File: src/rtl/bin_mult_add_shift_pkg.sv
// Shared constants and the controller state type for the add-and-shift
// multiplier. Optional self-check macro: BIN_MULT_CHECK_EN.
package bin_mult_add_shift_pkg;

  localparam int dp_width = 5;
  localparam int bc_size  = $clog2(dp_width + 1);
  localparam int st_width = 1;

  typedef enum logic [st_width-1:0] {
    S_idle    = 1'b0,
    S_running = 1'b1
  } state_t;

endpackage

File: src/rtl/bin_mult_add_shift_if.sv
// Start/ready handshake plus operand and product bus of the multiplier.
interface bin_mult_add_shift_if;
  import bin_mult_add_shift_pkg::*;

  logic                    start;
  logic [dp_width-1:0]     multiplicand;
  logic [dp_width-1:0]     multiplier;
  logic                    rdy;
  logic [2*dp_width-1:0]   product;

  modport master (
    output start, multiplicand, multiplier,
    input  rdy, product
  );

  modport slave (
    input  start, multiplicand, multiplier,
    output rdy, product
  );

endinterface

File: src/rtl/bin_mult_add_shift_ctrl.sv
// Two-state controller: idle waits for start, running retires one
// multiplier bit per cycle until the bit counter reaches its last bit.
module bin_mult_add_shift_ctrl
  import bin_mult_add_shift_pkg::*;
(
  input  logic               clk,
  input  logic               rst_b,
  input  logic               start_i,
  input  logic               q0_i,
  input  logic [bc_size-1:0] p_i,
  output logic               rdy_o,
  output logic               load_regs_o,
  output logic               decr_p_o,
  output logic               add_shift_regs_o,
  output logic               shift_regs_o,
  output logic               zero_o
);

  state_t state_q, state_d;

  // State register; rst_b is active-high despite its name.
  always_ff @(posedge clk) begin
    if (rst_b) state_q <= S_idle;
    else       state_q <= state_d;
  end

  // Next-state logic and control decode.
  always_comb begin
    state_d          = state_q;
    load_regs_o      = 1'b0;
    decr_p_o         = 1'b0;
    add_shift_regs_o = 1'b0;
    shift_regs_o     = 1'b0;
    case (state_q)
      S_idle: begin
        if (start_i) begin
          load_regs_o = 1'b1;
          state_d     = S_running;
        end
      end
      S_running: begin
        decr_p_o         = 1'b1;
        add_shift_regs_o = q0_i;
        shift_regs_o     = ~q0_i;
        if (p_i == bc_size'(1)) state_d = S_idle;
      end
      default: state_d = S_idle;
    endcase
  end

  assign rdy_o  = (state_q == S_idle);
  assign zero_o = (p_i == '0);

endmodule

File: src/rtl/bin_mult_add_shift.sv
// Sequential unsigned add-and-shift multiplier. Registers B (multiplicand),
// A/Q (product high/low, Q initially holds the multiplier), C (carry) and
// bit counter P. Defining BIN_MULT_CHECK_EN adds simulation self-checks.
module bin_mult_add_shift
  import bin_mult_add_shift_pkg::*;
(
  input  logic                  clk,
  input  logic                  rst_b,
  bin_mult_add_shift_if.slave   bus
);

  logic [dp_width-1:0] b_q, b_d;
  logic [dp_width-1:0] a_q, a_d;
  logic [dp_width-1:0] q_q, q_d;
  logic                c_q, c_d;
  logic [bc_size-1:0]  p_q, p_d;
  logic [dp_width:0]   ca_sum;

  logic rdy, load_regs, decr_p, add_shift_regs, shift_regs, zero;

  bin_mult_add_shift_ctrl u_ctrl (
    .clk              (clk),
    .rst_b            (rst_b),
    .start_i          (bus.start),
    .q0_i             (q_q[0]),
    .p_i              (p_q),
    .rdy_o            (rdy),
    .load_regs_o      (load_regs),
    .decr_p_o         (decr_p),
    .add_shift_regs_o (add_shift_regs),
    .shift_regs_o     (shift_regs),
    .zero_o           (zero)
  );

  // Datapath next state: load operands, or add-then-shift / shift in one step.
  always_comb begin
    b_d = b_q;
    a_d = a_q;
    q_d = q_q;
    c_d = c_q;
    p_d = p_q;
    // {C,A} before the shift: the widened sum when Q[0] is set, else unchanged.
    ca_sum = add_shift_regs ? ({1'b0, a_q} + {1'b0, b_q}) : {c_q, a_q};
    if (load_regs) begin
      b_d = bus.multiplicand;
      q_d = bus.multiplier;
      a_d = '0;
      c_d = 1'b0;
      p_d = bc_size'(dp_width);
    end else begin
      if (add_shift_regs || shift_regs) begin
        c_d = 1'b0;
        a_d = ca_sum[dp_width:1];
        q_d = {ca_sum[0], q_q[dp_width-1:1]};
      end
      // The zero guard keeps P from wrapping even if decode misbehaves.
      if (decr_p && !zero) p_d = p_q - bc_size'(1);
    end
  end

  // Datapath registers; reset clears everything so product reads 0.
  always_ff @(posedge clk) begin
    if (rst_b) begin
      b_q <= '0;
      a_q <= '0;
      q_q <= '0;
      c_q <= 1'b0;
      p_q <= '0;
    end else begin
      b_q <= b_d;
      a_q <= a_d;
      q_q <= q_d;
      c_q <= c_d;
      p_q <= p_d;
    end
  end

  assign bus.rdy     = rdy;
  assign bus.product = {a_q, q_q};

`ifdef BIN_MULT_CHECK_EN
  logic [dp_width-1:0] chk_mc_q, chk_mp_q;
  logic                chk_pend_q;

  // Operand shadow copies and end-of-run product / counter checks.
  always_ff @(posedge clk) begin
    if (rst_b) begin
      chk_pend_q <= 1'b0;
      chk_mc_q   <= '0;
      chk_mp_q   <= '0;
    end else begin
      if (load_regs) begin
        chk_mc_q <= bus.multiplicand;
        chk_mp_q <= bus.multiplier;
      end
      chk_pend_q <= decr_p && (p_q == bc_size'(1));
      if (chk_pend_q) begin
        assert ({a_q, q_q} == ((2*dp_width)'(chk_mc_q) * (2*dp_width)'(chk_mp_q)))
          else $error("product %0d != %0d * %0d", {a_q, q_q}, chk_mc_q, chk_mp_q);
      end
      assert (!(decr_p && zero))
        else $error("bit counter decremented from zero");
    end
  end
`endif

endmodule

File: src/flat_wrapper.sv
// flat-port wrapper written by rule: the top's interface ports become plain ports
module bin_mult_add_shift_flat import bin_mult_add_shift_pkg::*;
  (clk, rst_b, bus_start, bus_multiplicand, bus_multiplier, bus_rdy, bus_product);
  bin_mult_add_shift_if bus_i ();
  input  logic clk;
  input  logic rst_b;
  input wire logic [$bits(bus_i.start)-1:0] bus_start;
  input wire logic [$bits(bus_i.multiplicand)-1:0] bus_multiplicand;
  input wire logic [$bits(bus_i.multiplier)-1:0] bus_multiplier;
  output wire logic [$bits(bus_i.rdy)-1:0] bus_rdy;
  output wire logic [$bits(bus_i.product)-1:0] bus_product;
  assign bus_i.start = bus_start;
  assign bus_i.multiplicand = bus_multiplicand;
  assign bus_i.multiplier = bus_multiplier;
  assign bus_rdy = bus_i.rdy;
  assign bus_product = bus_i.product;
  bin_mult_add_shift u_core (.clk(clk), .rst_b(rst_b), .bus(bus_i));
endmodule
File: config.mk
export PLATFORM = ihp-sg13g2
export DESIGN_NAME = bin_mult_add_shift_flat
export DESIGN_NICKNAME = d
export VERILOG_FILES = /design/src/rtl/bin_mult_add_shift_pkg.sv /design/src/rtl/bin_mult_add_shift_if.sv /design/src/rtl/bin_mult_add_shift_ctrl.sv /design/src/rtl/bin_mult_add_shift.sv /design/src/flat_wrapper.sv
export SDC_FILE = /design/constraint.sdc
export NUM_CORES = 1
export LEC_CHECK = 0
export BUFFER_PORTS_ARGS = -buffer_cell sg13g2_buf_2
export CAP_MARGIN = 10
export CELL_PAD_IN_SITES_DETAIL_PLACEMENT = 0
export CELL_PAD_IN_SITES_GLOBAL_PLACEMENT = 2
export CORE_MARGIN = 24
export CORE_UTILIZATION = 35
export DETAILED_ROUTE_END_ITERATION = 10
export PLACE_DENSITY = 0.78
export SYNTH_ARGS = -nofsm -noshare
export SYNTH_HDL_FRONTEND = slang
export SYNTH_SLANG_ARGS = --single-unit
File: constraint.sdc
create_clock -name clk -period 1.3 [get_ports clk]
set_input_delay 0.065 -clock clk [delete_from_list [all_inputs] [get_ports clk]]
set_output_delay 0.065 -clock clk [all_outputs]
set_load 0.005 [all_outputs]
==> results of run 1 <==
per-layer routing:
layer,share of wire,wire [um],GRT usage
Metal3,0.44,1730,0.0590
Metal4,0.023,89,0
Metal2,0.54,2110,0.0890
Metal5,0,0,0
stage by stage:
step	total power [W]	util	cell area (sq um)	hold slack [ps]	worst slack, ps
finish	0.00128	0.448	2470	32.6	173
global route	0.00135	0.448	2470	31.1	40.4
CTS	0.00130	0.448	2470	28.7	177
detailed placement	0.00101	0.434	2390	236	187
global placement	0.00101	0.434	2390	234	223
floorplan	0.000965	-	2220	118	234
state kept, by name (all words and copies together), names as in the netlist:
signal	cells
u_core.a_q	5
u_core.p_q	3
u_core.q_q	5
u_core.b_q	5
u_core.u_ctrl.state_q	1
worst min-delay path by stage:
stage          cells past startpoint  start  slack, ps                         end
2_1_floorplan                      1  rst_b        120  u_core.b_q[2]$_SDFFE_PP0P_
3_3_place_gp                       2  rst_b        230  u_core.b_q[3]$_SDFFE_PP0P_
3_5_place_dp                       2  rst_b        240  u_core.b_q[3]$_SDFFE_PP0P_
4_1_cts                            2  rst_b         30  u_core.b_q[3]$_SDFFE_PP0P_
5_1_grt                            2  rst_b         30  u_core.b_q[3]$_SDFFE_PP0P_
6_report                           2  rst_b         30  u_core.b_q[3]$_SDFFE_PP0P_
kinds of logic after synthesis:
logic type / Yosys count
simple gates: 58
compound gates: 39
flops: 19
buf+inv: 14
mux: 5
xor+xnor: 3
other cells: 1
area by class of cell:
type,instances,share of cell area
clock buffers,5,0.0294
tie cells,19,0.0558
multi-input cells,105,0.403
inverters,6,0.0132
clock inverters,1,0.00220
flip-flops and latches,19,0.377
repair buffers,35,0.120
report_power, final:
group / switching [W] / internal (W) / total [W]
logic: 0.0000788 / 0.0000632 / 0.000142
clock network: 0.000135 / 0.000144 / 0.000279
registers: 0.0000259 / 0.000833 / 0.000859
worst register-to-register path, stage delays in order, from the launching register on:
cell,delay [ps]
dfrbpq_1,240
a22oi_1,150
o21ai_1,180
a21o_1,150
nand3_1,90
xor2_1,120
a21oi_1,70
synth_stat cells (all sizes together), types with 2 or more instances:
cell type  number  area share
nor4            2       0.016
o21ai          15       0.065
nand3b          2       0.012
inv             6       0.016
xnor2           2       0.014
and2            2      0.0087
a21oi          21       0.094
nor3            6       0.026
dfrbpq         19        0.45
nand3           2      0.0087
a21o            2       0.012
nor2           11       0.038
nor2b           2      0.0087
nand2          25       0.087
buf             8       0.057
mux2            5       0.044
nand4           3       0.016
==> impl_metrics.json, run 1 <==
{
  "postCtsSetupRepairBufs": 0,
  "synth-seq-cells": 19,
  "die_w_um": 125,
  "layout-drive-gt1-share": 0.163,
  "fin_tns_setup_ps": 0,
  "cts_root_buffer": "buf_4",
  "tightest_slew_ps": 212,
  "clk_latency_ps": 190,
  "viasPerCell": 5.49,
  "drtIter0Drc": 69,
  "fp.dieArea_sq_um": 15700,
  "drt-total-wl_um": 3930,
  "clk_pin_slew_worst_paths_ps": 40,
  "drtAntennaViolNets": 0,
  "fp.dieH_um": 125,
  "rsz0062_at_grt": "false",
  "crit_family": "compound AO/OA/AOI/OAI gates",
  "grt_pass1_vias": 1051,
  "max_cap_violations": 0,
  "status": "finished clean",
  "critical_path_class": "flop to flop",
  "clockBufferDepth": 2,
  "gp_congestion": 0.477,
  "grt-ovfl-total": 0,
  "peakVddDrop_mv": 3.35,
  "synth-compound-area-share": 0.177,
  "worstSetupStartpointType": "flop",
  "clock_sinks": 19,
  "layout.nets": 204,
  "worst_ep_arrival_time_ps": 1200,
  "antenna_found_initial": 0,
  "finalNonFillerCells": 190,
  "start_util": 0.378,
  "hold_class": "primary input to flop",
  "pin_count": 24,
  "area_delta_synth_final_pct": 18.5,
  "track_usage": 0.0362,
  "placed_cells": 184,
  "hold_viol": 0,
  "seq_area_sq_um": 931,
  "ys_types": 28,
  "cts_resized": 0,
  "dp_hpwl_um": 3130,
  "n_tap_cell": 0,
  "numPortBuffers": 23,
  "min_period_over_period": 0.867,
  "syn_area_per_cell_sq_um": 15.0,
  "synth_mux_area_frac": 0.0435,
  "reg2reg_to": "u_core.a_q[2]$_SDFFE_PP0P_",
  "cts_tree": "built",
  "layout_common_cells": "nand2_1, buf_2, a21oi_1, dfrbpq_1, tiehi",
  "clock-skew-final_ps": 3.44,
  "slew_viol_final": 0,
  "filler_cell_count": 355,
  "core_area_sq_um": 5520,
  "synth-simple-area-share": 0.237,
  "drv_fanout": 0,
  "layout_min_cycle_time_ps": 1130,
  "slowest_delay_ps": 240,
  "startpoint": "u_core.a_q[0]$_SDFFE_PP0P_",
  "synth_comb_area_leader": "simple AND/OR/NAND/NOR gates",
  "hold_buffers": 0,
  "cts_buffers": 5,
  "p_leak_nw": 196,
  "syn_area_sq_um": 2080,
  "wl_per_cell_um": 20.7,
  "reg2reg_depth": 6,
  "endpoint": "u_core.a_q[2]$_SDFFE_PP0P_",
  "max-slew-margin-rel": 0.915,
  "synthXorXnorAreaFrac": 0.0209,
  "grt_max_degree": 9,
  "drc_errors": 0,
  "r2r-start": "u_core.a_q[0]$_SDFFE_PP0P_",
  "rows": 19,
  "fmax_mhz": 887,
  "grt_first_pass_wirelength_um": 6190,
  "synthCells": 139,
  "synth.yosys.seq_area_share": 0.446,
  "crit_path_end_kind": "flop",
  "htree_levels": 2,
  "cp.depth": 6,
  "ys_warn_count": 1,
  "cp_num_buf_inv": 0,
  "worst_ep_required_time_ps": 1370,
  "multi_input_area_sq_um": 996,
  "layout.cells.most_common": "nand2_1",
  "cp_cell_sequence": "a22oi_1, o21ai_1, a21o_1, nand3_1, xor2_1, a21oi_1",
  "first_pass_iters": 4,
  "pwr_density_cell_nw_per_um2": 518,
  "r2r_slack_ps": 170,
  "worst_path_max_delay_cell": "dfrbpq_1",
  "ys.flop_type": "dfrbpq_1",
  "critPathMaxFanout": 6,
  "antenna_cells": 0,
  "setup_violations": 0,
  "vias": 1044
}
No activity file was read; power rests on OpenSTA's default activity.
==> run 2, diff against run 1 <==
CORE_MARGIN = 17   (was 24)
PLACE_DENSITY = default   (was 0.78)
PLACE_DENSITY_LB_ADDON = 0.1   (was default)
==> run 2 against run 1 <==
Compared with the run above: via count is 2.9% lower; setup slack worse by 3.2 ps; clock power is 3% higher; sequential cell count stayed put; sequential power hardly changed; count of clock-buffer cells in the layout stayed put; critical endpoint is now u_core.a_q[3]$_SDFFE_PP0P_; highest routed layer unchanged.
==> impl_metrics.json, run 2 (synthesis results as in run 1) <==
{
  "worst_ep_arrival_time_ps": 1190,
  "largest_registers": "u_core.a_q: 5 flops, u_core.b_q: 5 flops, u_core.q_q: 5 flops",
  "n_tap_cell": 0,
  "grt_max_degree": 9,
  "hold_viol": 0,
  "metal4_length_um": 31,
  "cts_resized": 0,
  "critPathMaxFanout": 6,
  "rsz0062_at_grt": "false",
  "fin_tns_setup_ps": 0,
  "hold_depth": 3,
  "dp_hpwl_um": 3020,
  "layout.cells.most_common": "nand2_1",
  "wl_metal2_um": 2230,
  "rows": 19,
  "setup_violations": 0,
  "grt_pass1_vias": 1073,
  "layout_min_cycle_time_ps": 1130,
  "clk_pin_slew_worst_paths_ps": 40,
  "reg2reg_depth": 6,
  "drtIter0Drc": 34,
  "numPortBuffers": 23,
  "antenna_cells": 0,
  "hold_buffers": 0,
  "power_frac_comb": 0.111,
  "layout-drive-gt1-share": 0.163,
  "viasPerCell": 5.34,
  "postCtsSetupRepairBufs": 0,
  "grt_first_pass_wirelength_um": 6460,
  "layout.nets": 204,
  "start_util": 0.378,
  "worst_ep_required_time_ps": 1360,
  "fp.dieH_um": 111,
  "max_cap_violations": 0,
  "placed_cells": 184,
  "clockBufferDepth": 2,
  "slew_viol_final": 0,
  "first_pass_iters": 4,
  "crit_path_end_kind": "flop",
  "clock-skew-final_ps": 4.37,
  "pin_count": 24,
  "fmax_mhz": 885,
  "max-slew-margin-rel": 0.916,
  "grt-ovfl-total": 0,
  "antenna_found_initial": 0,
  "r2r-start": "u_core.a_q[0]$_SDFFE_PP0P_",
  "die_w_um": 111,
  "power.internal_w": 0.00104,
  "drtAntennaViolNets": 0,
  "wl_per_cell_um": 20.6,
  "track_usage": 0.0484,
  "cts_tree": "built",
  "pwr_density_cell_nw_per_um2": 522,
  "vias": 1014,
  "r2r_slack_ps": 170,
  "area_delta_synth_final_pct": 18.5,
  "reg2reg_to": "u_core.a_q[3]$_SDFFE_PP0P_",
  "p_leak_nw": 197,
  "hold_class": "primary input to flop",
  "fp.dieArea_sq_um": 12400,
  "fin_hold_ws_ps": 41.2,
  "drc_errors": 0,
  "sw_frac_of_total": 0.193,
  "layout_common_cells": "nand2_1, buf_2, a21oi_1, dfrbpq_1, tiehi",
  "tightest_slew_ps": 210,
  "pwr-share-seq": 0.666,
  "finalNonFillerCells": 190,
  "status": "finished clean",
  "core_area_sq_um": 5520,
  "drt-total-wl_um": 3920,
  "clock_sinks": 19,
  "dr_wl_metal3_um": 1650,
  "gp_congestion": 0.488,
  "clk_latency_ps": 190,
  "min_period_over_period": 0.870,
  "p_sw_w": 0.000249,
  "hp-start": "bus_multiplicand[4]",
  "htree_levels": 2,
  "peakVddDrop_mv": 3.77,
  "worstSetupStartpointType": "flop",
  "drv_fanout": 0,
  "clockPowerShare": 0.223,
  "cts_root_buffer": "buf_4",
  "cts_buffers": 5,
  "critical_path_class": "flop to flop",
  "holdPathEnd": "u_core.b_q[4]$_SDFFE_PP0P_"
}
## run 2: cell counts in the layout (fill, tap and decap cells not counted)
Identical to the previous run, type by type.
## run 2: stage by stage
stage | instance area (sq um) | setup WS (ps) | util | power [W]
2_1_floorplan | 2220 | 234 | - | 0.000965
3_3_place_gp | 2390 | 232 | 0.434 | 0.00101
3_5_place_dp | 2390 | 196 | 0.434 | 0.00101
4_1_cts | 2470 | 180 | 0.448 | 0.00130
5_1_grt | 2470 | 56.9 | 0.448 | 0.00135
6_report | 2470 | 169 | 0.448 | 0.00129
## run 2: final cells by class
class	count	area, sq um
flip-flops and latches	19	931
tie cells	19	138
multi-input cells	105	996
clock buffers	5	72.6
inverters	6	32.7
fillers	354	3040
clock inverters	1	5.44
repair buffers	35	296
## run 2: worst max path at each step
stage | slack [ps] | cells after the start | start | end
final | 170 | 6 | u_core.a_q[0]$_SDFFE_PP0P_ | u_core.a_q[3]$_SDFFE_PP0P_
after CTS | 180 | 6 | u_core.a_q[0]$_SDFFE_PP0P_ | u_core.a_q[3]$_SDFFE_PP0P_
after global placement | 230 | 6 | u_core.a_q[0]$_SDFFE_PP0P_ | u_core.a_q[2]$_SDFFE_PP0P_
after detailed placement | 200 | 6 | u_core.a_q[0]$_SDFFE_PP0P_ | u_core.a_q[3]$_SDFFE_PP0P_
after global routing | 60 | 6 | u_core.b_q[1]$_SDFFE_PP0P_ | u_core.a_q[2]$_SDFFE_PP0P_
after floorplan | 230 | 7 | u_core.a_q[1]$_SDFFE_PP0P_ | u_core.a_q[2]$_SDFFE_PP0P_
## run 2: critical path, stage by stage (launching register included)
cell and delay, ps:
dfrbpq_1 240, a22oi_1 150, o21ai_1 180, nand2_1 120
a21oi_2 110, a21oi_1 60, nor4_2 130
## run 2: power by group through the flow
stage | Sequential [W] | Combinational [W] | Clock (W)
detailed placement | 0.000869 | 0.000144 | 0
CTS | 0.000859 | 0.000145 | 0.000296
global route | 0.000863 | 0.000165 | 0.000326
finish | 0.000859 | 0.000143 | 0.000287
floorplan | 0.000860 | 0.000105 | 0
global placement | 0.000868 | 0.000143 | 0
## run 2: layer usage
layer / GRT usage / vias to the layer above / part of all wire
Metal4: 0.000775 / 0 / 0.0079
Metal3: 0.0760 / 6 / 0.42
Metal2: 0.122 / 432 / 0.57
Metal5: 0 / - / 0
Metal1: - / 576 / -
==> run 3, diff against run 2 <==
ABC_AREA = 1   (was default)
CORE_UTILIZATION = 34   (was 35)
==> run 3 against run 2 <==
Compared with the run above: critical path depth grew 4; sequential share of layout area is 3.2 points higher; global-route usage decreased by 0.54 points; clock skew decreased by 1.7 ps; via count shrank 13%; sequential power fell by 1%; final area down 7.9%; cell count down 8.9%; worst hold slack improved by 23 ps; largest cell class is now registers.
==> impl_metrics.json, run 3 <==
{
  "status": "finished clean",
  "pwr_density_cell_nw_per_um2": 538,
  "top_layer_used": "Metal4",
  "pin_count": 24,
  "ys.flop_type": "dfrbpq_1",
  "final_core_util": 0.431,
  "cts_tree": "built",
  "die_w_um": 108,
  "setup_violations": 0,
  "min_period_over_period": 0.793,
  "p_leak_nw": 192,
  "placed_cells": 167,
  "finalNonFillerCells": 173,
  "largest_registers": "u_core.a_q: 5 flops, u_core.b_q: 5 flops, u_core.q_q: 5 flops",
  "synth_mux_area_frac": 0,
  "rsz0062_at_grt": "false",
  "synth_area_leaders": "dfrbpq_1, a21oi_1, nand2_1",
  "start_util": 0.351,
  "numPortBuffers": 23,
  "antenna_found_initial": 0,
  "max_cap_violations": 0,
  "tightest_slew_ps": 284,
  "clk_pin_slew_worst_paths_ps": 40,
  "worst_ep_required_time_ps": 1360,
  "fmax_mhz": 970,
  "drtIter0Drc": 37,
  "htree_levels": 2,
  "metal4_length_um": 22,
  "worst_path_max_delay_cell": "dfrbpq_1",
  "grt-ovfl-total": 0,
  "wl_metal2_um": 1710,
  "worst_ep_arrival_time_ps": 1090,
  "hold_class": "primary input to flop",
  "synth_comb_area_leader": "compound AO/OA/AOI/OAI gates",
  "hold_buffers": 0,
  "clock_sinks": 19,
  "synth_top_cell_by_area": "dfrbpq_1",
  "rows": 19,
  "cp_cell_sequence": "nand2_2, o21ai_1, nand2_2, nand2_2, nand2_2, nand2_2, nand2_2, o21ai_1, nand2_1, a21oi_2",
  "ys_types": 20,
  "fin_tns_setup_ps": 0,
  "first_pass_iters": 4,
  "wl_per_cell_um": 19.2,
  "critPathMaxFanout": 4,
  "synth-compound-area-share": 0.194,
  "clockBufferDepth": 2,
  "synth.yosys.seq_area_share": 0.503,
  "worstSetupStartpointType": "flop",
  "dp_hpwl_um": 2690,
  "hold_viol": 0,
  "clock-skew-final_ps": 2.70,
  "track_usage": 0.0430,
  "synth_top_cell_area_share": 0.503,
  "area_delta_synth_final_pct": 22.9,
  "syn_area_per_cell_sq_um": 14.8,
  "layout.nets": 187,
  "viasPerCell": 5.11,
  "layout.cells.most_common": "buf_2",
  "fp.dieArea_sq_um": 11600,
  "synthXorXnorAreaFrac": 0.0392,
  "dr_wl_metal3_um": 1590,
  "drtAntennaViolNets": 0,
  "layout_min_cycle_time_ps": 1030,
  "antenna_cells": 0,
  "clk_latency_ps": 190,
  "synthTopCellsByCount": "dfrbpq_1, nand2_1, a21oi_1, inv_1, o21ai_1",
  "layout_common_cells": "buf_2, nand2_1, dfrbpq_1, tiehi, inv_1",
  "grt_first_pass_wirelength_um": 5360,
  "synth-simple-area-share": 0.193,
  "drt-total-wl_um": 3320,
  "grt_pass1_vias": 950,
  "filler_cell_count": 351,
  "crit_family": "simple AND/OR/NAND/NOR gates",
  "drc_errors": 0,
  "core_area_sq_um": 5270,
  "path_common_cell": "nand2_2",
  "cp_num_buf_inv": 0,
  "drv_fanout": 0,
  "fin_hold_ws_ps": 63.9,
  "n_tap_cell": 0,
  "cts_root_buffer": "buf_4",
  "synthCells": 125,
  "layout-drive-gt1-share": 0.214,
  "critical_path_class": "flop to flop",
  "vias": 884,
  "cts_buffers": 5,
  "max-slew-margin-rel": 0.887,
  "syn_area_sq_um": 1850,
  "cts_resized": 0,
  "fp.dieH_um": 108,
  "peakVddDrop_mv": 3.70,
  "crit_path_end_kind": "flop",
  "gp_congestion": 0.472,
  "power_w": 0.00122,
  "slowest_delay_ps": 230,
  "ys_warn_count": 1,
  "synth-seq-cells": 19,
  "grt_max_degree": 9,
  "postCtsSetupRepairBufs": 0,
  "slew_viol_final": 0
}
-- run 3: final cells by class --
type | instances | area, sq um | area share
Timing Repair Buffer | 28 | 245 | 0.108
Clock buffer | 5 | 72.6 | 0.0319
Multi-Input combinational cell | 84 | 789 | 0.347
Tie cell | 19 | 138 | 0.0606
Inverter | 17 | 94.3 | 0.0415
Clock inverter | 1 | 5.44 | 0.00239
Sequential cell | 19 | 931 | 0.409
-- run 3: power by group --
part           internal [W]  switching, W
logic             0.0000427     0.0000623
registers          0.000829     0.0000196
clock network      0.000143      0.000126
total               0.00102      0.000208
-- run 3: worst paths after layout --
path | startpoint | endpoint | slack [ps] | cells past startpoint
max | u_core.a_q[0]$_SDFFE_PP0P_ | u_core.a_q[4]$_SDFFE_PP0P_ | 270 | 10
min | bus_multiplier[1] | u_core.q_q[1]$_SDFFE_PP0P_ | 60 | 3
max reg2reg | u_core.a_q[0]$_SDFFE_PP0P_ | u_core.a_q[4]$_SDFFE_PP0P_ | 270 | 10
min reg2reg | u_core.b_q[2]$_SDFFE_PP0P_ | u_core.b_q[2]$_SDFFE_PP0P_ | 310 | 2
-- run 3: logic make-up after synthesis --
kind of cell	after synthesis
xor+xnor	5
other cells	1
buf+inv	21
simple gates	43
flops	19
compound gates	36
-- run 3: stage by stage --
step                      setup slack [ps]  area [sq um]
final                                  270          2280
after CTS                              267          2280
after floorplan                        353          1980
after global placement                 299          2200
after global routing                   154          2280
after detailed placement               287          2200
-- run 3: worst register-to-register path, delay by kind of cell, from the launching register on --
| family | cells | stage delay, ps |
|---|---|---|
| flops | 1 | 230 |
| compound gates | 3 | 270 |
| simple gates | 7 | 400 |
-- run 3: per-layer routing --
| metal | global-route usage | vias up |
|---|---|---|
| Metal5 | 0 | - |
| Metal3 | 0.0757 | 4 |
| Metal2 | 0.0988 | 375 |
| Metal1 | - | 505 |
| Metal4 | 0 | 0 |
